The PDK used here is ASAP7 with modified .lib files: the timing, capacitance and power values were changed, while the .lef, .gds and wire RC files are unchanged. All results below are for the modified .lib, and differ from what the original PDK gives.

### src/rtl/writeback_unit.sv
// Writeback stage: retires instructions into the register bank. ALU and jal
// results are written one cycle after accept. Loads wait for the data memory,
// bounded by a timeout.
module writeback_unit #(
  parameter int unsigned TIMEOUT = 255
) (
  input  logic        clk,
  input  logic        reset,
  input  logic        wb_valid,
  output logic        wb_ready,
  input  logic [5:0]  opcode,
  input  logic [4:0]  rd_in,
  input  logic [4:0]  rt_in,
  input  logic [31:0] alu_result,
  input  logic [31:0] PC_4,
  output logic        mem_rd_req,
  output logic [31:0] mem_addr,
  input  logic        mem_rd_ack,
  input  logic [31:0] mem_rd_data,
  output logic        write_reg_flag,
  output logic [4:0]  write_reg,
  output logic [31:0] write_data,
  output logic        mem_timeout
);

  localparam logic [1:0] IDLE     = 2'd0;
  localparam logic [1:0] MEM_WAIT = 2'd1;
  localparam logic [1:0] WRITE    = 2'd2;

  localparam logic [5:0] OP_RTYPE = 6'h00;
  localparam logic [5:0] OP_JAL   = 6'h03;
  localparam logic [5:0] OP_ADDI  = 6'h08;
  localparam logic [5:0] OP_LW    = 6'h23;

  // Counter value during the last permitted MEM_WAIT cycle.
  localparam logic [7:0] WAIT_LAST = 8'(TIMEOUT - 1);

  logic [1:0] state;
  logic [7:0] counter;
  logic [4:0] load_dest;
  logic       out_of_reset;

  // out_of_reset holds wb_ready low while reset is active and for no longer
  // than the first clock edge after release.
  assign wb_ready = (state == IDLE) && out_of_reset;

  // Main FSM, memory request handshake and register-bank write port.
  // write_reg/write_data are only loaded when a real write happens, so they
  // hold their last value whenever write_reg_flag is low.
  always_ff @(posedge clk or posedge reset) begin
    if (reset) begin
      state          <= IDLE;
      counter        <= '0;
      load_dest      <= '0;
      out_of_reset   <= 1'b0;
      mem_rd_req     <= 1'b0;
      mem_addr       <= '0;
      write_reg_flag <= 1'b0;
      write_reg      <= '0;
      write_data     <= '0;
      mem_timeout    <= 1'b0;
    end else begin
      out_of_reset   <= 1'b1;
      write_reg_flag <= 1'b0;
      mem_timeout    <= 1'b0;
      case (state)
        IDLE: begin
          if (wb_valid && wb_ready) begin
            case (opcode)
              OP_RTYPE: begin
                state <= WRITE;
                if (rd_in != 5'd0) begin
                  write_reg_flag <= 1'b1;
                  write_reg      <= rd_in;
                  write_data     <= alu_result;
                end
              end
              OP_ADDI: begin
                state <= WRITE;
                if (rt_in != 5'd0) begin
                  write_reg_flag <= 1'b1;
                  write_reg      <= rt_in;
                  write_data     <= alu_result;
                end
              end
              OP_JAL: begin
                state          <= WRITE;
                write_reg_flag <= 1'b1;
                write_reg      <= 5'd31;
                write_data     <= PC_4;
              end
              OP_LW: begin
                state      <= MEM_WAIT;
                load_dest  <= rt_in;
                mem_rd_req <= 1'b1;
                mem_addr   <= alu_result;
                counter    <= '0;
              end
              default: ;
            endcase
          end
        end
        MEM_WAIT: begin
          // An ack in the final permitted cycle takes priority over timeout.
          if (mem_rd_ack) begin
            state      <= WRITE;
            mem_rd_req <= 1'b0;
            if (load_dest != 5'd0) begin
              write_reg_flag <= 1'b1;
              write_reg      <= load_dest;
              write_data     <= mem_rd_data;
            end
          end else if (counter == WAIT_LAST) begin
            state       <= IDLE;
            mem_rd_req  <= 1'b0;
            mem_timeout <= 1'b1;
          end else begin
            counter <= counter + 8'd1;
          end
        end
        WRITE: state <= IDLE;
        default: state <= IDLE;
      endcase
    end
  end

endmodule

### config.mk
export PLATFORM = asap7
export DESIGN_NAME = writeback_unit
export DESIGN_NICKNAME = d
export VERILOG_FILES = /design/src/rtl/writeback_unit.sv
export SDC_FILE = /design/constraint.sdc
export NUM_CORES = 1
export LEC_CHECK = 0
export BC_NLDM_LIB_FILES = /design/modified/asap7sc7p5t_AO_RVT_FF_nldm_211120.lib /design/modified/asap7sc7p5t_INVBUF_RVT_FF_nldm_220122.lib /design/modified/asap7sc7p5t_OA_RVT_FF_nldm_211120.lib /design/modified/asap7sc7p5t_SIMPLE_RVT_FF_nldm_211120.lib /design/modified/asap7sc7p5t_SEQ_RVT_FF_nldm_220123.lib
export BUFFER_PORTS_ARGS = -buffer_cell BUFx3_ASAP7_75t_R
export CORE_MARGIN = 1.2
export CORE_UTILIZATION = 57
export CORNER = BC
export CTS_CLUSTER_SIZE = 30
export DETAILED_ROUTE_END_ITERATION = 6
export PLACE_DENSITY = 0.95
export SLEW_MARGIN = 30
export SYNTH_ARGS = -nofsm -noshare
export SYNTH_HDL_FRONTEND = slang
export SYNTH_SLANG_ARGS = --single-unit
### constraint.sdc
# times in ps, capacitances in fF
create_clock -name clk -period 410 [get_ports clk]
set_input_delay 41 -clock clk [delete_from_list [all_inputs] [get_ports clk]]
set_output_delay 41 -clock clk [all_outputs]
set_load 0.5 [all_outputs]
### asap7_excerpts/config.mk
# Excerpt of asap7/config.mk
# The design's config.mk overrides what is set with ?=.
export DONT_USE_CELLS          = *x1p*_ASAP7* *xp*_ASAP7*
export DONT_USE_CELLS          += SDF* ICG*
export PLACE_DENSITY ?= 0.60
export MIN_ROUTING_LAYER       ?= M2
export MIN_CLK_ROUTING_LAYER   ?= M4
export MAX_ROUTING_LAYER       ?= M7
### asap7_excerpts/tech.lef
# Excerpt of asap7/lef/asap7_tech_1x_201209.lef
LAYER M2
  TYPE ROUTING ;
  DIRECTION HORIZONTAL ;
  WIDTH 0.018 ;
  PITCH 0.045 0.036 ;
END M2
LAYER M3
  TYPE ROUTING ;
  DIRECTION VERTICAL ;
  PITCH 0.036 ;
  WIDTH 0.018 ;
END M3
LAYER M4
  TYPE ROUTING ;
  DIRECTION HORIZONTAL ;
  PITCH 0.048 ;
  WIDTH 0.024 ;
END M4
LAYER M5
  TYPE ROUTING ;
  DIRECTION VERTICAL ;
  PITCH 0.048 ;
  WIDTH 0.024 ;
END M5
LAYER M6
  TYPE ROUTING ;
  DIRECTION HORIZONTAL ;
  PITCH 0.064 ;
  WIDTH 0.032 ;
END M6
LAYER M7
  TYPE ROUTING ;
  DIRECTION VERTICAL ;
  PITCH 0.064 ;
  WIDTH 0.032 ;
  TYPE ROUTING ;
  DIRECTION VERTICAL ;
END M7
# Excerpt of asap7/lef/asap7sc7p5t_28_R_1x_220121a.lef
SITE asap7sc7p5t
  CLASS CORE ;
  SIZE 0.054 BY 0.270 ;
END asap7sc7p5t
### asap7_excerpts/setRC.tcl
# Excerpt of asap7/setRC.tcl
# Resistance in kohm and capacitance in fF, per um of wire. Final timing uses extracted values instead.
set_layer_rc -layer M2 -resistance 4.62311E-02 -capacitance 1.84542E-01
set_layer_rc -layer M3 -resistance 3.63251E-02 -capacitance 1.53955E-01
set_layer_rc -layer M4 -resistance 2.03083E-02 -capacitance 1.89434E-01
set_layer_rc -layer M5 -resistance 1.93005E-02 -capacitance 1.71593E-01
set_layer_rc -layer M6 -resistance 1.18619E-02 -capacitance 1.76146E-01
set_layer_rc -layer M7 -resistance 1.25311E-02 -capacitance 1.47030E-01
set_wire_rc -signal -resistance 3.23151E-02 -capacitance 1.73323E-01
set_wire_rc -clock -resistance 5.13971E-02 -capacitance 1.44549E-01
### asap7_excerpts/modified/cells.lib
/* modified .lib: these are not the original PDK's values */
/* Excerpt of the modified library that the flow read. It holds, for a selection of cell families,
   the type with the most instances after synthesis (run 1). Some cells of the worst setup path
   after synthesis (run 1) are included. Delay tables are given for some arcs of that path, cut to
   the rows and columns near its slews and loads. Where several tables fit an arc's edges, the
   slowest sets its delay; tables that set no delay on this path are left out. Further tables are
   examples, with their first few index points only. Units and nominal conditions, the same in each
   file, are given once. Everything else is left out. */
/* /design/modified/asap7sc7p5t_AO_RVT_FF_nldm_211120.lib (modified) */
library (asap7sc7p5t_AO_RVT_FF_nldm_211120) {
  delay_model : table_lookup;
  capacitive_load_unit (1,ff);
  leakage_power_unit : "1pW";
  time_unit : "1ps";
  voltage_unit : "1V";
  input_threshold_pct_fall : 50;
  input_threshold_pct_rise : 50;
  nom_voltage : 0.77;
  output_threshold_pct_fall : 50;
  output_threshold_pct_rise : 50;
  slew_lower_threshold_pct_fall : 10;
  slew_lower_threshold_pct_rise : 10;
  slew_upper_threshold_pct_fall : 90;
  slew_upper_threshold_pct_rise : 90;
  lu_table_template (delay_template_7x7_x1) {
    variable_1 : input_net_transition;
    variable_2 : total_output_net_capacitance;
  }
  power_lut_template (power_template_7x7_x1) {
    variable_1 : input_transition_time;
    variable_2 : total_output_net_capacitance;
  }
  cell (AO32x1_ASAP7_75t_R) {
    area : 0.11664;
    pin (Y) {
      direction : output;
      function : "(A1 * A2 * A3) + (B1 * B2)";
      timing () {
        related_pin : "A3";
        timing_sense : positive_unate;
        timing_type : combinational;
        when : "(A1 * A2 * B1 * !B2)";
        cell_rise (delay_template_7x7_x1) {
          index_1 ("5, 10, 20, 40");
          index_2 ("1.44, 2.88, 5.76");
          values ( \
            "15.134, 18.5844, 24.7585", \
            "15.6986, 19.1487, 25.3235", \
            "16.6539, 20.1145, 26.301", \
            "18.1126, 21.6251, 27.8821" \
          );
        }
      }
    }
    pin (A1) {
      direction : input;
      capacitance : 0.656001;
    }
    pin (A2) {
      direction : input;
      capacitance : 0.55429;
    }
    pin (A3) {
      direction : input;
      capacitance : 0.610589;
    }
    pin (B1) {
      direction : input;
      capacitance : 0.573373;
    }
    pin (B2) {
      direction : input;
      capacitance : 0.522845;
    }
  }
  cell (AOI211x1_ASAP7_75t_R) {
    area : 0.17496;
    leakage_power () {
      value : 45.9489;
    }
    pin (Y) {
      direction : output;
      function : "(!A1 * !B * !C) + (!A2 * !B * !C)";
      internal_power () {
        related_pin : "C";
        when : "(!A1 * !A2 * !B)";
        rise_power (power_template_7x7_x1) {
          index_1 ("5, 10, 20");
          index_2 ("0.72, 1.44");
          values ( \
            "0.212685, 0.216394", \
            "0.207941, 0.21046", \
            "0.206989, 0.208103" \
          );
        }
      }
    }
    pin (A1) {
      direction : input;
      capacitance : 1.08061;
    }
    pin (A2) {
      direction : input;
      capacitance : 1.17646;
    }
    pin (B) {
      direction : input;
      capacitance : 1.15059;
    }
    pin (C) {
      direction : input;
      capacitance : 1.25042;
    }
  }
}
/* /design/modified/asap7sc7p5t_INVBUF_RVT_FF_nldm_220122.lib (modified) */
library (asap7sc7p5t_INVBUF_RVT_FF_nldm_211120) {
  lu_table_template (delay_template_7x7_x1) {
    variable_1 : input_net_transition;
    variable_2 : total_output_net_capacitance;
  }
  cell (BUFx2_ASAP7_75t_R) {
    area : 0.0729;
    leakage_power () {
      value : 66.9735;
    }
    pin (Y) {
      direction : output;
      function : "A";
    }
    pin (A) {
      direction : input;
      capacitance : 0.652057;
    }
  }
  cell (BUFx6f_ASAP7_75t_R) {
    area : 0.1458;
    pin (Y) {
      direction : output;
      function : "A";
      timing () {
        related_pin : "A";
        timing_sense : positive_unate;
        timing_type : combinational;
        cell_rise (delay_template_7x7_x1) {
          index_1 ("10, 20, 40");
          index_2 ("5.76, 11.52");
          values ( \
            "9.24499, 11.1087", \
            "10.8801, 12.7518", \
            "13.1336, 15.0522" \
          );
        }
      }
    }
    pin (A) {
      direction : input;
      capacitance : 1.50647;
    }
  }
  cell (INVx1_ASAP7_75t_R) {
    area : 0.04374;
    leakage_power () {
      value : 36.5301;
    }
    pin (Y) {
      direction : output;
      function : "!A";
    }
    pin (A) {
      direction : input;
      capacitance : 0.799948;
    }
  }
  cell (INVx2_ASAP7_75t_R) {
    area : 0.05832;
    pin (Y) {
      direction : output;
      function : "!A";
      timing () {
        related_pin : "A";
        timing_sense : negative_unate;
        timing_type : combinational;
        cell_rise (delay_template_7x7_x1) {
          index_1 ("40, 80, 160");
          index_2 ("2.88, 5.76, 11.52");
          values ( \
            "12.8579, 18.1977, 26.0953", \
            "17.3412, 24.4525, 35.1375", \
            "23.5636, 33.1842, 47.6305" \
          );
        }
      }
    }
    pin (A) {
      direction : input;
      capacitance : 1.54493;
    }
  }
}
/* /design/modified/asap7sc7p5t_OA_RVT_FF_nldm_211120.lib (modified) */
library (asap7sc7p5t_OA_RVT_FF_nldm_211120) {
  lu_table_template (delay_template_7x7_x1) {
    variable_1 : input_net_transition;
    variable_2 : total_output_net_capacitance;
  }
  power_lut_template (power_template_7x7_x1) {
    variable_1 : input_transition_time;
    variable_2 : total_output_net_capacitance;
  }
  cell (OA21x2_ASAP7_75t_R) {
    area : 0.10206;
    leakage_power () {
      value : 147.991;
    }
    pin (Y) {
      direction : output;
      function : "(A1 * B) + (A2 * B)";
      timing () {
        related_pin : "A1";
        timing_sense : positive_unate;
        timing_type : combinational;
        cell_rise (delay_template_7x7_x1) {
          index_1 ("5, 10, 20");
          index_2 ("1.44, 2.88");
          values ( \
            "8.99466, 10.45", \
            "9.83512, 11.2908", \
            "11.4465, 12.8872" \
          );
        }
      }
      internal_power () {
        related_pin : "B";
        when : "(!A1 * A2)";
        rise_power (power_template_7x7_x1) {
          index_1 ("5, 10, 20");
          index_2 ("1.44, 2.88");
          values ( \
            "0.190146, 0.198946", \
            "0.184979, 0.193195", \
            "0.180814, 0.186693" \
          );
        }
      }
    }
    pin (A1) {
      direction : input;
      capacitance : 0.537971;
    }
    pin (A2) {
      direction : input;
      capacitance : 0.564186;
    }
    pin (B) {
      direction : input;
      capacitance : 0.553599;
    }
  }
}
/* /design/modified/asap7sc7p5t_SIMPLE_RVT_FF_nldm_211120.lib (modified) */
library (asap7sc7p5t_SIMPLE_RVT_FF_nldm_250407) {
  lu_table_template (delay_template_7x7) {
    variable_1 : input_net_transition;
    variable_2 : total_output_net_capacitance;
  }
  cell (AND2x2_ASAP7_75t_R) {
    area : 0.08748;
    pin (Y) {
      direction : output;
      function : "(A * B)";
      timing () {
        related_pin : "A";
        timing_sense : positive_unate;
        timing_type : combinational;
        cell_rise (delay_template_7x7) {
          index_1 ("20, 40");
          index_2 ("2.88, 5.76, 11.52");
          values ( \
            "16.9198, 20.6065, 27.3478", \
            "19.097, 22.8491, 29.6686" \
          );
        }
      }
    }
    pin (A) {
      direction : input;
      capacitance : 0.650356;
    }
    pin (B) {
      direction : input;
      capacitance : 0.663563;
    }
  }
  cell (AND2x4_ASAP7_75t_R) {
    area : 0.1458;
    pin (Y) {
      direction : output;
      function : "(A * B)";
      timing () {
        related_pin : "B";
        timing_sense : positive_unate;
        timing_type : combinational;
        cell_rise (delay_template_7x7) {
          index_1 ("10, 20");
          index_2 ("2.88, 5.76");
          values ( \
            "13.1804, 15.2986", \
            "15.3718, 17.5026" \
          );
        }
      }
    }
    pin (A) {
      direction : input;
      capacitance : 1.29753;
    }
    pin (B) {
      direction : input;
      capacitance : 1.25039;
    }
  }
  cell (AND4x1_ASAP7_75t_R) {
    area : 0.10206;
    cell_leakage_power : 87.0141;
    leakage_power () {
      value : 87.0141;
    }
    pin (Y) {
      direction : output;
      function : "(A * B * C * D)";
    }
    pin (A) {
      direction : input;
      capacitance : 0.756228;
    }
    pin (B) {
      direction : input;
      capacitance : 0.705938;
    }
    pin (C) {
      direction : input;
      capacitance : 0.703928;
    }
    pin (D) {
      direction : input;
      capacitance : 0.724564;
    }
  }
  cell (NAND2x1_ASAP7_75t_R) {
    area : 0.08748;
    cell_leakage_power : 51.8462;
    leakage_power () {
      value : 51.8462;
    }
    pin (Y) {
      direction : output;
      function : "(!A) + (!B)";
      timing () {
        related_pin : "A";
        timing_sense : negative_unate;
        timing_type : combinational;
        cell_rise (delay_template_7x7) {
          index_1 ("5, 10, 20");
          index_2 ("0.72, 1.44, 2.88");
          values ( \
            "5.11826, 6.43975, 9.00854", \
            "6.20003, 7.52941, 10.1157", \
            "8.11424, 9.69599, 12.3842" \
          );
        }
      }
    }
    pin (A) {
      direction : input;
      capacitance : 1.3703;
    }
    pin (B) {
      direction : input;
      capacitance : 1.3723;
    }
  }
  cell (NOR2x1_ASAP7_75t_R) {
    area : 0.08748;
    cell_leakage_power : 46.7904;
    leakage_power () {
      value : 46.7904;
    }
    pin (Y) {
      direction : output;
      function : "(!A * !B)";
      timing () {
        related_pin : "A";
        timing_sense : negative_unate;
        timing_type : combinational;
        cell_rise (delay_template_7x7) {
          index_1 ("5, 10, 20");
          index_2 ("0.72, 1.44");
          values ( \
            "7.13901, 9.12662", \
            "8.42133, 10.4724", \
            "10.0734, 12.5188" \
          );
        }
      }
    }
    pin (A) {
      direction : input;
      capacitance : 0.936918;
    }
    pin (B) {
      direction : input;
      capacitance : 0.949603;
    }
  }
  cell (OR4x1_ASAP7_75t_R) {
    area : 0.10206;
    cell_leakage_power : 57.3637;
    leakage_power () {
      value : 57.3637;
    }
    pin (Y) {
      direction : output;
      function : "(A) + (B) + (C) + (D)";
      timing () {
        related_pin : "A";
        timing_sense : positive_unate;
        timing_type : combinational;
        cell_rise (delay_template_7x7) {
          index_1 ("5, 10, 20");
          index_2 ("0.72, 1.44, 2.88");
          values ( \
            "6.24284, 7.53182, 9.9492", \
            "7.13484, 8.42537, 10.8498", \
            "8.36442, 9.68068, 12.1258" \
          );
        }
      }
    }
    pin (A) {
      direction : input;
      capacitance : 0.742331;
    }
    pin (B) {
      direction : input;
      capacitance : 0.693419;
    }
    pin (C) {
      direction : input;
      capacitance : 0.691937;
    }
    pin (D) {
      direction : input;
      capacitance : 0.712401;
    }
  }
  cell (TIEHIx1_ASAP7_75t_R) {
    area : 0.04374;
    cell_leakage_power : 0.639986;
    leakage_power () {
      value : 0.639986;
    }
    pin (H) {
      direction : output;
      function : "1";
    }
  }
  cell (XNOR2x1_ASAP7_75t_R) {
    area : 0.17496;
    cell_leakage_power : 106.176;
    leakage_power () {
      value : 106.176;
    }
    pin (Y) {
      direction : output;
      function : "(A * B) + (!A * !B)";
      timing () {
        related_pin : "B";
        timing_sense : positive_unate;
        timing_type : combinational;
        when : "A";
        cell_rise (delay_template_7x7) {
          index_1 ("5, 10");
          index_2 ("0.72, 1.44, 2.88");
          values ( \
            "14.7519, 16.2412, 18.7698", \
            "15.7049, 17.1898, 19.7222" \
          );
        }
      }
    }
    pin (A) {
      direction : input;
      capacitance : 1.39541;
    }
    pin (B) {
      direction : input;
      capacitance : 1.41037;
    }
  }
}
/* /design/modified/asap7sc7p5t_SEQ_RVT_FF_nldm_220123.lib (modified) */
library (asap7sc7p5t_SEQ_RVT_FF_nldm_220123) {
  lu_table_template (delay_template_7x7) {
    variable_1 : input_net_transition;
    variable_2 : total_output_net_capacitance;
  }
  power_lut_template (passive_power_template_7x1) {
    variable_1 : input_transition_time;
  }
  cell (DFFASRHQNx1_ASAP7_75t_R) {
    area : 0.37908;
    leakage_power () {
      value : 143.003;
    }
    pin (QN) {
      direction : output;
      function : "IQN";
      timing () {
        related_pin : "CLK";
        timing_sense : non_unate;
        timing_type : rising_edge;
        cell_fall (delay_template_7x7) {
          index_1 ("5, 10");
          index_2 ("5.76, 11.52");
          values ( \
            "53.0065, 67.6102", \
            "54.4494, 69.0525" \
          );
        }
      }
    }
    pin (CLK) {
      direction : input;
      capacitance : 0.437742;
      internal_power () {
        when : "(!D * !RESETN * !SETN * !QN)";
        rise_power (passive_power_template_7x1) {
          index_1 ("5, 10");
          values ( \
            "0.311085, 0.306584" \
          );
        }
      }
    }
    pin (D) {
      direction : input;
      capacitance : 0.542383;
    }
    pin (RESETN) {
      direction : input;
      capacitance : 0.698531;
    }
    pin (SETN) {
      direction : input;
      capacitance : 1.01308;
    }
    ff (IQN,IQNN) {
      clear : "!SETN";
      clocked_on : "CLK";
      next_state : "!D";
      preset : "!RESETN";
    }
  }
}
# results with the modified .lib
# Yosys cells after proc, flatten, opt, wreduce, memory -nomap -nowiden
# Index checks and enable logic that the tools add are counted.
[word_totals]
register_bits = 88
latchBits = 0
mem_bits_rw = 0
mem_bits_ro = 0
in_bits = 116
out_inout_bits = 73
memories = 0
[classes]
addsub = 1
mul = 0
div = 0
n_lt_le_gt_ge = 0
eq_ne = 16
n_shift = 0
muxes = 39
bitwise_logic = 0
reduce_logical = 14
[ops]
columns = ["op", "n"]
rows = [
  ["32-bit two-way mux", 5],
  ["32-bit one-hot mux with 3 select lines", 1],
  ["32-bit one-hot mux with 2 select lines", 1],
  ["8-bit two-way mux", 4],
  ["5-bit two-way mux", 5],
  ["8-bit one-hot mux with 2 select lines", 1],
  ["5-bit one-hot mux with 3 select lines", 1],
  ["5-bit nonzero test", 3],
  ["1-bit two-way mux", 12],
  ["5-bit one-hot mux with 2 select lines", 1],
  ["3-bit != test (second input constant)", 3],
  ["8-bit by 1-bit adder with 8-bit output (second input constant)", 1],
  ["8-bit == test (second input constant)", 1],
  ["2-bit != test (second input constant)", 4],
  ["2-bit one-hot mux with 2 select lines", 2],
  ["7-bit AND reduction", 1],
  ["6-bit by 2-bit == test with 1-bit output (second input constant)", 1],
  ["6-bit by 4-bit == test with 1-bit output (second input constant)", 1],
  ["6-bit == test (second input constant)", 1],
  ["6-bit zero test", 1],
  ["2-bit two-way mux", 3],
  ["3-bit AND reduction", 2],
  ["5-bit AND reduction", 1],
  ["2-bit by 1-bit != test with 1-bit output (second input constant)", 2],
  ["10 further kinds", 12],
]

# Logic depth before layout (Yosys ltp)
# Gate-level depths: netlist (run 1).
[depth]
depth_word = 5
mapped_depth = 8
mapped_depth_nobuf = 5

# Least setup slack after synthesis (run 1)
# OpenSTA, ideal clock, no wires.
[synth_timing]
path_kind = "flip-flop to flip-flop"
start = "register state[0]"
end = "register counter[1]"
setup_ps = 13.6
arrival_time_ps = 145.9
path_slack_ps = 250.5
stages_incl_launch_ff = 7
path_buffers = 1
synth_period_minus_slack_ps = 159.5
path_cell_list = "DFFASRHQNx1 > INVx2 > AND2x2 > AO32x1 > BUFx6f > XNOR2x1 > AND2x4"
[synth_via]
elab_chain_cells = 5
elab_cells_between_ends = 11
[synth_lines]
columns = ["item", "line_no", "text"]
rows = [
  ["start: declaration", "38", "logic [1:0] state;"],
  ["start signal: assignment", "52", "state <= IDLE;"],
  ["start signal: assignment", "71", "state <= WRITE;"],
  ["start signal: assignment", "79", "state <= WRITE;"],
  ["2-bit zero test", "45, 66", ""],
  ["1-bit logical AND", "45", "assign wb_ready = (state == IDLE) && out_of_reset;"],
  ["1-bit logical AND", "68", "if (wb_valid && wb_ready) begin"],
  ["2-bit by 1-bit != test with 1-bit output (no line)", "--", ""],
  ["5-bit AND reduction (no line)", "--", ""],
  ["end signal: assignment", "118", "counter <= counter + 8'd1;"],
  ["end: declaration", "39", "logic [7:0] counter;"],
]
# Several ways; a longest one is shown, not always the timed one.
# A chain may end at the register's enable or synchronous reset.

# Final worst setup path (run 1)
[layout_timing]
start = "register state[0]"
end = "register write_data[19]"
[layout_via]
elab_chain_cells = 5
elab_cells_between_ends = 13
[layout_lines]
columns = ["item", "line_no", "text"]
rows = [
  ["2-bit zero test", "45, 66", ""],
  ["1-bit logical AND", "45", ""],
  ["1-bit logical AND", "68", ""],
  ["2-bit by 1-bit != test with 1-bit output (no line)", "--", ""],
  ["7-bit AND reduction (no line)", "--", ""],
  ["end signal: assignment", "75", "write_data <= alu_result;"],
  ["end signal: assignment", "83", "write_data <= alu_result;"],
  ["end signal: assignment", "111", "write_data <= mem_rd_data;"],
  ["end: declaration", "22", "output logic [31:0] write_data,"],
]
# Several ways; a longest one is shown, not always the timed one.

# Use of the excerpt's cells after synthesis (run 1)
[synth_cells_by_type]
columns = ["cell", "n", "total_area_um2"]
rows = [
  ["DFFASRHQNx1", 88, 33.359],
  ["INVx1", 87, 3.805],
  ["OA21x2", 46, 4.695],
  ["NOR2x1", 43, 3.762],
  ["AND4x1", 40, 4.082],
  ["BUFx2", 36, 2.624],
  ["OR4x1", 35, 3.572],
  ["AOI211x1", 34, 5.949],
  ["NAND2x1", 9, 0.787],
  ["AND2x2", 3, 0.262],
  ["AND2x4", 2, 0.292],
  ["BUFx6f", 2, 0.292],
  ["AO32x1", 2, 0.233],
  ["XNOR2x1", 1, 0.175],
  ["INVx2", 1, 0.058],
  ["TIEHIx1", 1, 0.044],
  ["other types (21)", 120, 12.947],
  ["total", 550, 76.939],
]

# Cell delays on the worst setup path before layout (run 1)
# OpenSTA, ideal clock, no wires.
[synth_launch]
path_kind = "flip-flop to flip-flop"
launch_clock_arrival_ps = 0.0
[synth_arcs]
columns = ["cell", "arc", "edge_in_out", "input_slew_ps", "fanout", "load_cap_fF", "cell_delay_ps", "out_arrival_ps"]
rows = [
  ["DFFASRHQNx1", "CLK->QN", "rise->fall", 0.0, 5, 6.34, 53.0, 53.0],
  ["INVx2", "A->Y", "fall->rise", 40.5, 6, 4.92, 16.7, 69.7],
  ["AND2x2", "A->Y", "rise->rise", 20.6, 7, 5.12, 19.8, 89.6],
  ["AO32x1", "A3->Y", "rise->rise", 16.3, 1, 1.51, 16.5, 106.1],
  ["BUFx6f", "A->Y", "rise->rise", 11.1, 7, 7.95, 10.1, 116.2],
  ["XNOR2x1", "B->Y", "rise->rise", 7.3, 1, 1.25, 16.3, 132.5],
  ["AND2x4", "B->Y", "rise->rise", 18.9, 1, 0.54, 13.4, 145.9],
]
[synth_capture]
arrival_time_ps = 145.9
required_time_ps = 396.4
path_slack_ps = 250.5

# results with the modified .lib
==> results of run 1 <==
## synthesized netlist by cell type, types with 3 or more instances
cell type     n
OR2x2         4
AND4x1       40
OR3x1         4
OR4x1        35
BUFx2        36
DFFASRHQNx1  88
AO221x1       4
INVx1        87
AOI211x1     34
NOR2x1       43
AO21x1       34
AOI21x1       8
NAND2x1       9
OA21x2       46
AND3x1        5
OAI21x1      34
BUFx3        10
AND2x2        3
## logic make-up (layout without fill, tap and decap cells)
| group | after synthesis | in the layout | synth area share |
|---|---|---|---|
| xor+xnor | 1 | 1 | 0.00227 |
| simple gates | 154 | 154 | 0.198 |
| flops | 88 | 88 | 0.434 |
| buf+inv | 137 | 300 | 0.101 |
| compound gates | 169 | 169 | 0.265 |
| other cells | 1 | 89 | 0.000569 |
## per-stage QoR
step / util / hold WS (ps)
CTS: 0.747 / 13.4
detailed placement: 0.735 / 32.4
global placement: 0.735 / 32.4
global route: 0.752 / 11.9
floorplan: - / 31.4
finish: 0.752 / 13.0
## path summary, 6_finish.rpt
| kind | slack (ps) | start | cells after the start | endpoint |
|---|---|---|---|---|
| worst max-delay path | 107 | state[0]$_DFFE_PP0P_ | 6 | write_data[19]$_DFFE_PP0P_ |
| worst min-delay path | 13 | alu_result[19] | 2 | mem_addr[19]$_DFFE_PP0P_ |
| worst max register to register | 107 | state[0]$_DFFE_PP0P_ | 6 | write_data[19]$_DFFE_PP0P_ |
| worst min register to register | 33 | write_data[7]$_DFFE_PP0P_ | 1 | write_data[7]$_DFFE_PP0P_ |
| max in group asynchronous | 334 | reset | 4 | write_data[1]$_DFFE_PP0P_ |
| min in group asynchronous | 17 | reset | 2 | mem_addr[16]$_DFFE_PP0P_ |
## final cells by class
type	instances	share of cell area
Sequential cell	88	0.339
Clock buffer	11	0.0133
Multi-Input combinational cell	324	0.363
Timing Repair Buffer	196	0.178
Tie cell	89	0.0395
Tap cell	84	0.0249
Inverter	88	0.0394
Clock inverter	5	0.00281
## power groups by stage
stage / Combinational [uW] / Clock [uW] / Sequential (uW)
after floorplan: 163 / 0 / 392
after global placement: 280 / 0 / 397
after detailed placement: 285 / 0 / 399
after CTS: 286 / 170 / 393
after global routing: 304 / 179 / 396
final: 289 / 171 / 393
## critical path, delay by kind of cell (launching register included)
kind | cells | cell delay, ps
and+or+nand+nor | 2 | 95
DFF | 1 | 57
AOI/OAI and AO/OA | 2 | 51
buffers and inverters | 2 | 45
## layout by cell type (no fill, tap or decap), drive strengths merged
cell,count
BUF,207
INV,93
TIEHI,89
DFFASRHQN,88
OA21,46
NOR2,45
AND4,41
OR4,35
AO21,34
AOI211,34
OAI21,34
NAND2,9
AOI21,8
AND3,6
AND2,5
OR3,4
OR2,4
AO221,4
OR5,2
AOI22,2
AO32,2
OA211,2
AND5,2
OA22,1
OAI22,1
NAND3,1
AO31,1
XNOR2,1
## metal layers
| layer | up-vias | share of wire | track usage |
|---|---|---|---|
| M1 | 2313 | - | - |
| M2 | 3435 | 0.30 | 0.289 |
| M3 | 739 | 0.47 | 0.243 |
| M4 | 112 | 0.18 | 0.0500 |
| M5 | 0 | 0.048 | 0.0440 |
| M6 | 0 | 0 | 0 |
| M7 | - | 0 | 0 |
==> impl_metrics.json, run 1 <==
{
  "status": "completed",
  "drcViolationCount": 0,
  "synth_area_sq_um": 76.9,
  "die_w_microns": 14.0,
  "grt_first_pass_wirelength_mm": 3.16,
  "start_kind": "register",
  "clk_latency_ps": 31,
  "final_max_slew_viol_count": 0,
  "cts_tree": "built",
  "ys.flop_type": "DFFASRHQNx1",
  "ys_seq_area_frac": 0.434,
  "core_sq_um": 131,
  "overflow": 0,
  "multi_input_area_sq_um": 35.8,
  "cts-root-buf": "BUFx4",
  "setup_viol": 0,
  "ys_types": 37,
  "syn_avg_cell_area_sq_um": 0.140,
  "tightestPinTransition_ps": 175,
  "power_leakage_uw": 0.0443,
  "dpl.hpwl_mm": 1.52,
  "crit_fanout": 38,
  "rows": 42,
  "power_switching_uw": 296,
  "gp_congestion": 0.559,
  "drv_cap": 0,
  "report.final.hold_viol_count": 0,
  "synth_top_cell_by_area": "DFFASRHQNx1",
  "ys_async_sr_fraction": 1.00,
  "drive_gt1_frac": 0.345,
  "timing.fmax_mhz": 3300,
  "die_h_microns": 14.0,
  "wl_per_cell_microns": 2.34,
  "finalPower_uw": 853,
  "ys_ff_latch": 88,
  "ys_warn_count": 1,
  "rsz0062_at_grt": "no",
  "routed_wirelength_mm": 2.07,
  "port_buffers": 188,
  "worstSetupEndpointType": "register",
  "placed_cells": 867,
  "ys_top_cells_by_area": "DFFASRHQNx1 43%, AOI211x1 7.7%, OA21x2 6.1%, AND4x1 5.3%, OAI21x1 5.2%",
  "diodes": 0,
  "swShare": 0.347,
  "reg_top3": "mem_addr x32, write_data x32, counter x8",
  "clock_path_buffers": 2,
  "clkSinkCount": 88,
  "p_seq_frac": 0.461,
  "p_comb_frac": 0.339,
  "pin_count": 189,
  "clk_pin_slew_worst_paths_ps": 14,
  "synth_top_area_frac": 0.434,
  "dieArea_sq_um": 197,
  "hold_path_class": "in -> reg",
  "relSlewSlack": 0.455,
  "grt_pass1_vias": 5962,
  "p_clk_frac": 0.200,
  "placed_area_sq_um": 96.3,
  "slowest_stage": "NOR2x1",
  "fin_area_sq_um": 98.5,
  "routed-wl-m4_microns": 371,
  "worstPathRequired_ps": 428,
  "cts_setup_buffers": 0,
  "final_cells": 885,
  "worstSetupPathType": "reg -> reg",
  "regArea_sq_um": 33.4,
  "worst_slack_ps": 107,
  "htreeDepth": 3,
  "ctsResizeCount": 0,
  "cts_buffers": 9,
  "setup-tns-final_ps": 0,
  "first_iter_violations": 172,
  "vias": 6599,
  "initial_core_util": 0.587,
  "min_period_ps": 303,
  "critPathArrivalTime_ps": 321,
  "grt_usage": 0.127,
  "fillCellCount": 594,
  "m3WireLength_microns": 972,
  "area_delta_synth_final_pct": 28.0,
  "cp_slowest_stage_delay_ps": 78,
  "power.internal_uw": 557,
  "grt_start_max_net_pins": 89,
  "drtAntennaViolNets": 0,
  "dp_slack_ps": 121,
  "nets": 912,
  "power_density_nw_per_um2": 8660,
  "path_cells": "INVx2 > AND3x1 > OAI22x1 > NOR2x1 > BUFx3 > OAI21x1",
  "drt_pass1_iterations": 4,
  "fin_worst_skew_ps": 2.14,
  "drt-m2-wl_microns": 623,
  "synthCells": 550,
  "holdBufCountCts": 0,
  "min_period_over_period": 0.740,
  "avgViaCountPerCell": 7.46,
  "vdd_ir_drop_max_mv": 3.53
}
(Power assumes the default switching activity.)
==> run 2: changes to the inputs <==
--- a/config.mk
+++ b/config.mk
@@ -8,11 +8,11 @@
 export BC_NLDM_LIB_FILES = /design/modified/asap7sc7p5t_AO_RVT_FF_nldm_211120.lib /design/modified/asap7sc7p5t_INVBUF_RVT_FF_nldm_220122.lib /design/modified/asap7sc7p5t_OA_RVT_FF_nldm_211120.lib /design/modified/asap7sc7p5t_SIMPLE_RVT_FF_nldm_211120.lib /design/modified/asap7sc7p5t_SEQ_RVT_FF_nldm_220123.lib
 export BUFFER_PORTS_ARGS = -buffer_cell BUFx3_ASAP7_75t_R
 export CORE_MARGIN = 1.2
-export CORE_UTILIZATION = 57
+export CORE_UTILIZATION = 48
 export CORNER = BC
 export CTS_CLUSTER_SIZE = 30
 export DETAILED_ROUTE_END_ITERATION = 6
-export PLACE_DENSITY = 0.95
+export PLACE_DENSITY = 0.91
 export SLEW_MARGIN = 30
 export SYNTH_ARGS = -nofsm -noshare
 export SYNTH_HDL_FRONTEND = slang
==> constraint.sdc (replaced) <==
# times in ps, capacitances in fF
create_clock -name clk -period 261 [get_ports clk]
set_input_delay 26.1 -clock clk [delete_from_list [all_inputs] [get_ports clk]]
set_output_delay 26.1 -clock clk [all_outputs]
set_load 0.5 [all_outputs]
# results with the modified .lib
==> impl_metrics.json, run 2 (synthesized netlist as in run 1, its figures left out) <==
{
  "wl_per_cell_microns": 2.22,
  "critPathArrivalTime_ps": 213,
  "initial_core_util": 0.492,
  "fin_worst_skew_ps": 2.21,
  "drive_gt1_frac": 0.383,
  "htreeDepth": 3,
  "final_max_slew_viol_count": 0,
  "cts_setup_buffers": 0,
  "dpl.hpwl_mm": 1.55,
  "dp_slack_ps": 72.3,
  "drcViolationCount": 0,
  "start_kind": "register",
  "crit_fanout": 42,
  "nets": 958,
  "r2r_setup_slack_ps": 66,
  "final_cells": 939,
  "vdd_ir_drop_max_mv": 3.42,
  "gp_congestion": 0.569,
  "port_buffers": 188,
  "vias": 6666,
  "hold_ws_ps": 2.22,
  "dieArea_sq_um": 227,
  "avgViaCountPerCell": 7.10,
  "fillCellCount": 804,
  "rows": 46,
  "cts_tree": "built",
  "final_common_cell": "BUFx3",
  "cts_buffers": 9,
  "diodes": 0,
  "regArea_sq_um": 33.4,
  "overflow": 0,
  "clk_pin_slew_worst_paths_ps": 13,
  "min_period_ps": 195,
  "pin_count": 189,
  "timing.fmax_mhz": 5140,
  "layout_common_cells": "202 x BUFx3, 89 x TIEHIx1, 88 x DFFASRHQNx1",
  "crit_start": "state[0]$_DFFE_PP0P_",
  "r2r_end": "write_data[11]$_DFFE_PP0P_",
  "worstSetupEndpointType": "register",
  "min_period_over_period": 0.746,
  "power_leakage_uw": 0.0460,
  "status": "completed",
  "cts-root-buf": "BUFx4",
  "report.final.hold_viol_count": 0,
  "r2r_cells": 6,
  "hold_path_class": "in -> async",
  "ctsResizeCount": 0,
  "drtAntennaViolNets": 0,
  "area_delta_synth_final_pct": 32.4,
  "clock_path_buffers": 2,
  "die_h_microns": 15.1,
  "grt_pass1_vias": 6177,
  "grt_usage": 0.111,
  "drv_cap": 0,
  "multi_input_area_sq_um": 35.8,
  "tightestPinTransition_ps": 109,
  "clk_latency_ps": 31,
  "relSlewSlack": 0.659,
  "core_sq_um": 156,
  "setup_viol": 0,
  "grt_first_pass_wirelength_mm": 3.20,
  "worstPathRequired_ps": 279,
  "clkSinkCount": 88,
  "worstSetupPathType": "reg -> reg",
  "routed_wirelength_mm": 2.08,
  "drt_pass1_iterations": 4,
  "rr_startpoint": "state[0]$_DFFE_PP0P_",
  "placed_cells": 885,
  "reg_top3": "mem_addr x32, write_data x32, counter x8",
  "first_iter_violations": 218,
  "grt_start_max_net_pins": 76,
  "power_density_nw_per_um2": 13200,
  "die_w_microns": 15.1,
  "worst_slack_ps": 66.3,
  "setup-tns-final_ps": 0,
  "rsz0062_at_grt": "no"
}
[run 2: cell types whose count changed in the layout (fill, tap and decap cells not counted)]
cell     previous run  this run
BUFx6f              0         2
INVx2               4         3
BUFx4f              0         3
INVx3               1         2
BUFx2               1        39
INVx1              88        86
BUFx16f             2         0
BUFx3             194       202
BUFx12f             1         0
[run 2: area by class of cell]
class	count	share of cell area
multi-input cells	324	0.351
flip-flops and latches	88	0.328
repair buffers	242	0.204
tie cells	89	0.0382
inverters	88	0.0381
well taps	92	0.0263
clock buffers	13	0.0132
clock inverters	3	0.00200
[run 2: what timing repair did]
| item | in CTS | in global routing |
|---|---|---|
| hold endpoints to repair | 50 | 0 |
| endpoints found under the setup margin | 0 | 0 |
| hold buffers | 38 | 0 |
[run 2: how the worst max path moves through the flow]
stage,to,depth (start not counted)
floorplan,counter[1]$_DFFE_PP0P_,6
global placement,write_reg[0]$_DFFE_PP0P_,6
detailed placement,write_reg[0]$_DFFE_PP0P_,6
CTS,write_reg[0]$_DFFE_PP0P_,6
global route,write_reg[0]$_DFFE_PP0P_,6
finish,write_data[11]$_DFFE_PP0P_,6
[run 2: through the flow]
| stage | total power (uW) | instance area [sq um] | util |
|---|---|---|---|
| 6_report | 1340 | 102 | 0.652 |
| 3_5_place_dp | 1080 | 97.5 | 0.624 |
| 3_3_place_gp | 1070 | 97.5 | 0.624 |
| 4_1_cts | 1340 | 102 | 0.652 |
| 2_1_floorplan | 871 | 80.8 | - |
| 5_1_grt | 1390 | 102 | 0.652 |
[run 2: per-layer routing]
layer  share of wire  GRT usage  wire (microns)
M4              0.15     0.0390             314
M3              0.47      0.216             984
M5             0.061     0.0464             128
M6                 0          0               0
M7                 0          0               0
M2              0.31      0.245             656
[run 2: power by group]
part	switching (uW)	internal (uW)
clock network	167	94.5
logic	216	246
registers	83.4	536
[run 2: worst max-delay path, cell delays in order (launching register included)]
cell,delay [ps]
DFFASRHQNx1,58
INVx2,18
AND2x2,15
BUFx3,30
AOI211x1,13
OR4x1,19
OAI21x1,3
==> run 3: changes to the inputs <==
--- a/config.mk
+++ b/config.mk
@@ -5,14 +5,15 @@
 export SDC_FILE = /design/constraint.sdc
 export NUM_CORES = 1
 export LEC_CHECK = 0
+export ABC_AREA = 1
 export BC_NLDM_LIB_FILES = /design/modified/asap7sc7p5t_AO_RVT_FF_nldm_211120.lib /design/modified/asap7sc7p5t_INVBUF_RVT_FF_nldm_220122.lib /design/modified/asap7sc7p5t_OA_RVT_FF_nldm_211120.lib /design/modified/asap7sc7p5t_SIMPLE_RVT_FF_nldm_211120.lib /design/modified/asap7sc7p5t_SEQ_RVT_FF_nldm_220123.lib
 export BUFFER_PORTS_ARGS = -buffer_cell BUFx3_ASAP7_75t_R
 export CORE_MARGIN = 1.2
-export CORE_UTILIZATION = 48
+export CORE_UTILIZATION = 54
 export CORNER = BC
 export CTS_CLUSTER_SIZE = 30
 export DETAILED_ROUTE_END_ITERATION = 6
-export PLACE_DENSITY = 0.91
+export PLACE_DENSITY = 0.95
 export SLEW_MARGIN = 30
 export SYNTH_ARGS = -nofsm -noshare
 export SYNTH_HDL_FRONTEND = slang
==> constraint.sdc (replaced) <==
# times in ps, capacitances in fF
create_clock -name clk -period 180 [get_ports clk]
set_input_delay 18 -clock clk [delete_from_list [all_inputs] [get_ports clk]]
set_output_delay 18 -clock clk [all_outputs]
set_load 0.5 [all_outputs]
# results with the modified .lib
==> impl_metrics.json, run 3 <==
{
  "ctsResizeCount": 0,
  "syn_avg_cell_area_sq_um": 0.130,
  "path_cells": "NAND2x1 > INVx2 > NAND2x2 > NOR2x1 > NAND2x2 > BUFx24 > OA21x2",
  "routed_wirelength_mm": 2.10,
  "initial_core_util": 0.553,
  "finalPower_uw": 1740,
  "critPathArrivalTime_ps": 190,
  "power_leakage_uw": 0.0586,
  "worstPathRequired_ps": 197,
  "first_iter_violations": 108,
  "ys_warn_count": 1,
  "final_cells": 1110,
  "timing.fmax_mhz": 5790,
  "nets": 1133,
  "synthTopCellsByCount": "138 x OAI21x1, 110 x INVx1, 92 x NAND2x1, 88 x DFFASRHQNx1, 75 x OA21x2",
  "core_sq_um": 150,
  "fin_worst_skew_ps": 1.91,
  "vdd_ir_drop_max_mv": 5.24,
  "multi_input_area_sq_um": 40.8,
  "ys_types": 22,
  "placed_cells": 982,
  "dpl.hpwl_mm": 1.47,
  "cts_tree": "built",
  "setup-tns-final_ps": 0,
  "status": "completed",
  "worstSetupPathType": "reg -> reg",
  "drive_gt1_frac": 0.426,
  "report.final.hold_viol_count": 0,
  "relSlewSlack": 0.763,
  "drtAntennaViolNets": 0,
  "holdBufCountCts": 113,
  "critPathTopFamily": "simple AND/OR/NAND/NOR gates",
  "port_buffers": 188,
  "cts_buffers": 9,
  "setup_viol": 0,
  "die_h_microns": 14.8,
  "hold_path_class": "in -> reg",
  "synth_area_sq_um": 82.7,
  "cts_setup_buffers": 0,
  "start_kind": "register",
  "overflow": 0,
  "die_w_microns": 14.8,
  "clock_path_buffers": 2,
  "clk_pin_slew_worst_paths_ps": 12,
  "grt_first_pass_wirelength_mm": 3.30,
  "drt_pass1_iterations": 5,
  "wl_per_cell_microns": 1.89,
  "tightestPinTransition_ps": 75.8,
  "clkSinkCount": 88,
  "regArea_sq_um": 33.4,
  "final_common_cell": "BUFx3",
  "diodes": 0,
  "final_max_slew_viol_count": 0,
  "power_density_nw_per_um2": 15300,
  "drt-m2-wl_microns": 661,
  "synth_top_cell_by_area": "DFFASRHQNx1",
  "area_delta_synth_final_pct": 38.1,
  "layout_common_cells": "202 x BUFx3, 138 x OAI21x1, 115 x BUFx2",
  "routed-wl-m4_microns": 284,
  "cp_common_cell": "NAND2x2",
  "reg_top3": "mem_addr x32, write_data x32, counter x8",
  "pin_count": 189,
  "rows": 45,
  "min_period_over_period": 0.959,
  "worst-path-buf-inv": 2,
  "worstSetupEndpointType": "register",
  "grt_start_max_net_pins": 49,
  "m3WireLength_mm": 1.03,
  "gp_congestion": 0.572,
  "ys_async_sr_fraction": 1.00,
  "fillCellCount": 639,
  "worstHoldStart": "rd_in[2]",
  "htreeDepth": 3,
  "crit_start": "state[1]$_DFFE_PP0P_",
  "clk_latency_ps": 30,
  "ys_ff_latch": 88,
  "ys_top_cells_by_area": "DFFASRHQNx1 40%, OAI21x1 19%, NAND2x1 9.7%, OA21x2 9.3%, INVx1 5.8%",
  "dieArea_sq_um": 218,
  "grt_usage": 0.119,
  "avgViaCountPerCell": 6.45,
  "yosysMostFrequentCell": "OAI21x1",
  "grt_pass1_vias": 6744,
  "drcViolationCount": 0,
  "rsz0062_at_grt": "no",
  "crit_fanout": 48,
  "slowest_stage": "DFFASRHQNx1",
  "cp_slowest_stage_delay_ps": 49,
  "rr_startpoint": "state[1]$_DFFE_PP0P_",
  "vias": 7161,
  "synth_top_area_frac": 0.403,
  "ys_seq_area_frac": 0.403,
  "ys.flop_type": "DFFASRHQNx1",
  "min_period_ps": 173,
  "drv_cap": 0,
  "cts-root-buf": "BUFx4",
  "synthCells": 636
}
## run 3: changes by cell type after synthesis, sizes merged, moves of 9 or more
cell | before | now
OAI21 | 34 | 138
NAND2 | 9 | 95
AND4 | 41 | 0
AOI211 | 34 | 0
AO21 | 34 | 3
OR4 | 35 | 5
OA21 | 46 | 75
INV | 88 | 114
OR3 | 4 | 28
NOR2 | 45 | 22
BUF | 49 | 40
## run 3: path summary, 6_finish.rpt
kind,endpoint,cells past startpoint,slack (ps)
worst min register to register,write_reg[2]$_DFFE_PP0P_,3,37
max in group asynchronous,out_of_reset$_DFF_PP0_,4,151
worst max register to register,mem_addr[5]$_DFFE_PP0P_,7,7
worst min-delay path,write_reg[2]$_DFFE_PP0P_,5,2
min in group asynchronous,mem_addr[8]$_DFFE_PP0P_,4,7
worst max-delay path,mem_addr[5]$_DFFE_PP0P_,7,7
## run 3: report_power, final
| group | leakage (uW) | internal, uW | switching [uW] |
|---|---|---|---|
| Sequential | 0.00775 | 700 | 67.9 |
| Combinational | 0.0501 | 315 | 316 |
| Clock | 0.000756 | 116 | 229 |
| Total | 0.0586 | 1130 | 612 |
## run 3: metal layers
layer	share of wire	track usage	vias up
M1	-	-	2694
M2	0.31	0.254	3753
M4	0.14	0.0340	124
M6	0	0	0
M7	0	0	-
M5	0.057	0.0437	0
M3	0.49	0.251	590
## run 3: metrics by stage
step	instance area [sq um]	worst slack, ps	hold WS [ps]	utilization
floorplan	86.5	25.0	17.0	-
global placement	105	26.6	24.2	0.699
detailed placement	105	22.3	24.3	0.699
CTS	114	20.5	0.514	0.763
global route	114	7.55	1.43	0.763
finish	114	7.32	2.49	0.763
## run 3: worst reg2reg max path, stage delays in order, from the launching register on
cell and delay (ps):
DFFASRHQNx1 49, NAND2x1 14, INVx2 11, NAND2x2 8
NOR2x1 17, NAND2x2 13, BUFx24 13, OA21x2 35
## run 3: area by class of cell
class | count | area share
Timing Repair Buffer | 322 | 0.238
Tie cell | 89 | 0.0341
Clock inverter | 3 | 0.00166
Tap cell | 90 | 0.0230
Sequential cell | 88 | 0.292
Multi-Input combinational cell | 393 | 0.357
Clock buffer | 11 | 0.00971
Inverter | 114 | 0.0446
## run 3: cell families (layout without fill, tap and decap cells)
kind of cell / Yosys count / in the layout / share of synthesized area
other: 1 / 89 / 0.000529
buffers and inverters: 154 / 450 / 0.104
AO/OA/AOI/OAI: 222 / 222 / 0.299
flip-flops: 88 / 88 / 0.403
XOR/XNOR: 3 / 3 / 0.00582
AND/OR/NAND/NOR: 168 / 168 / 0.188
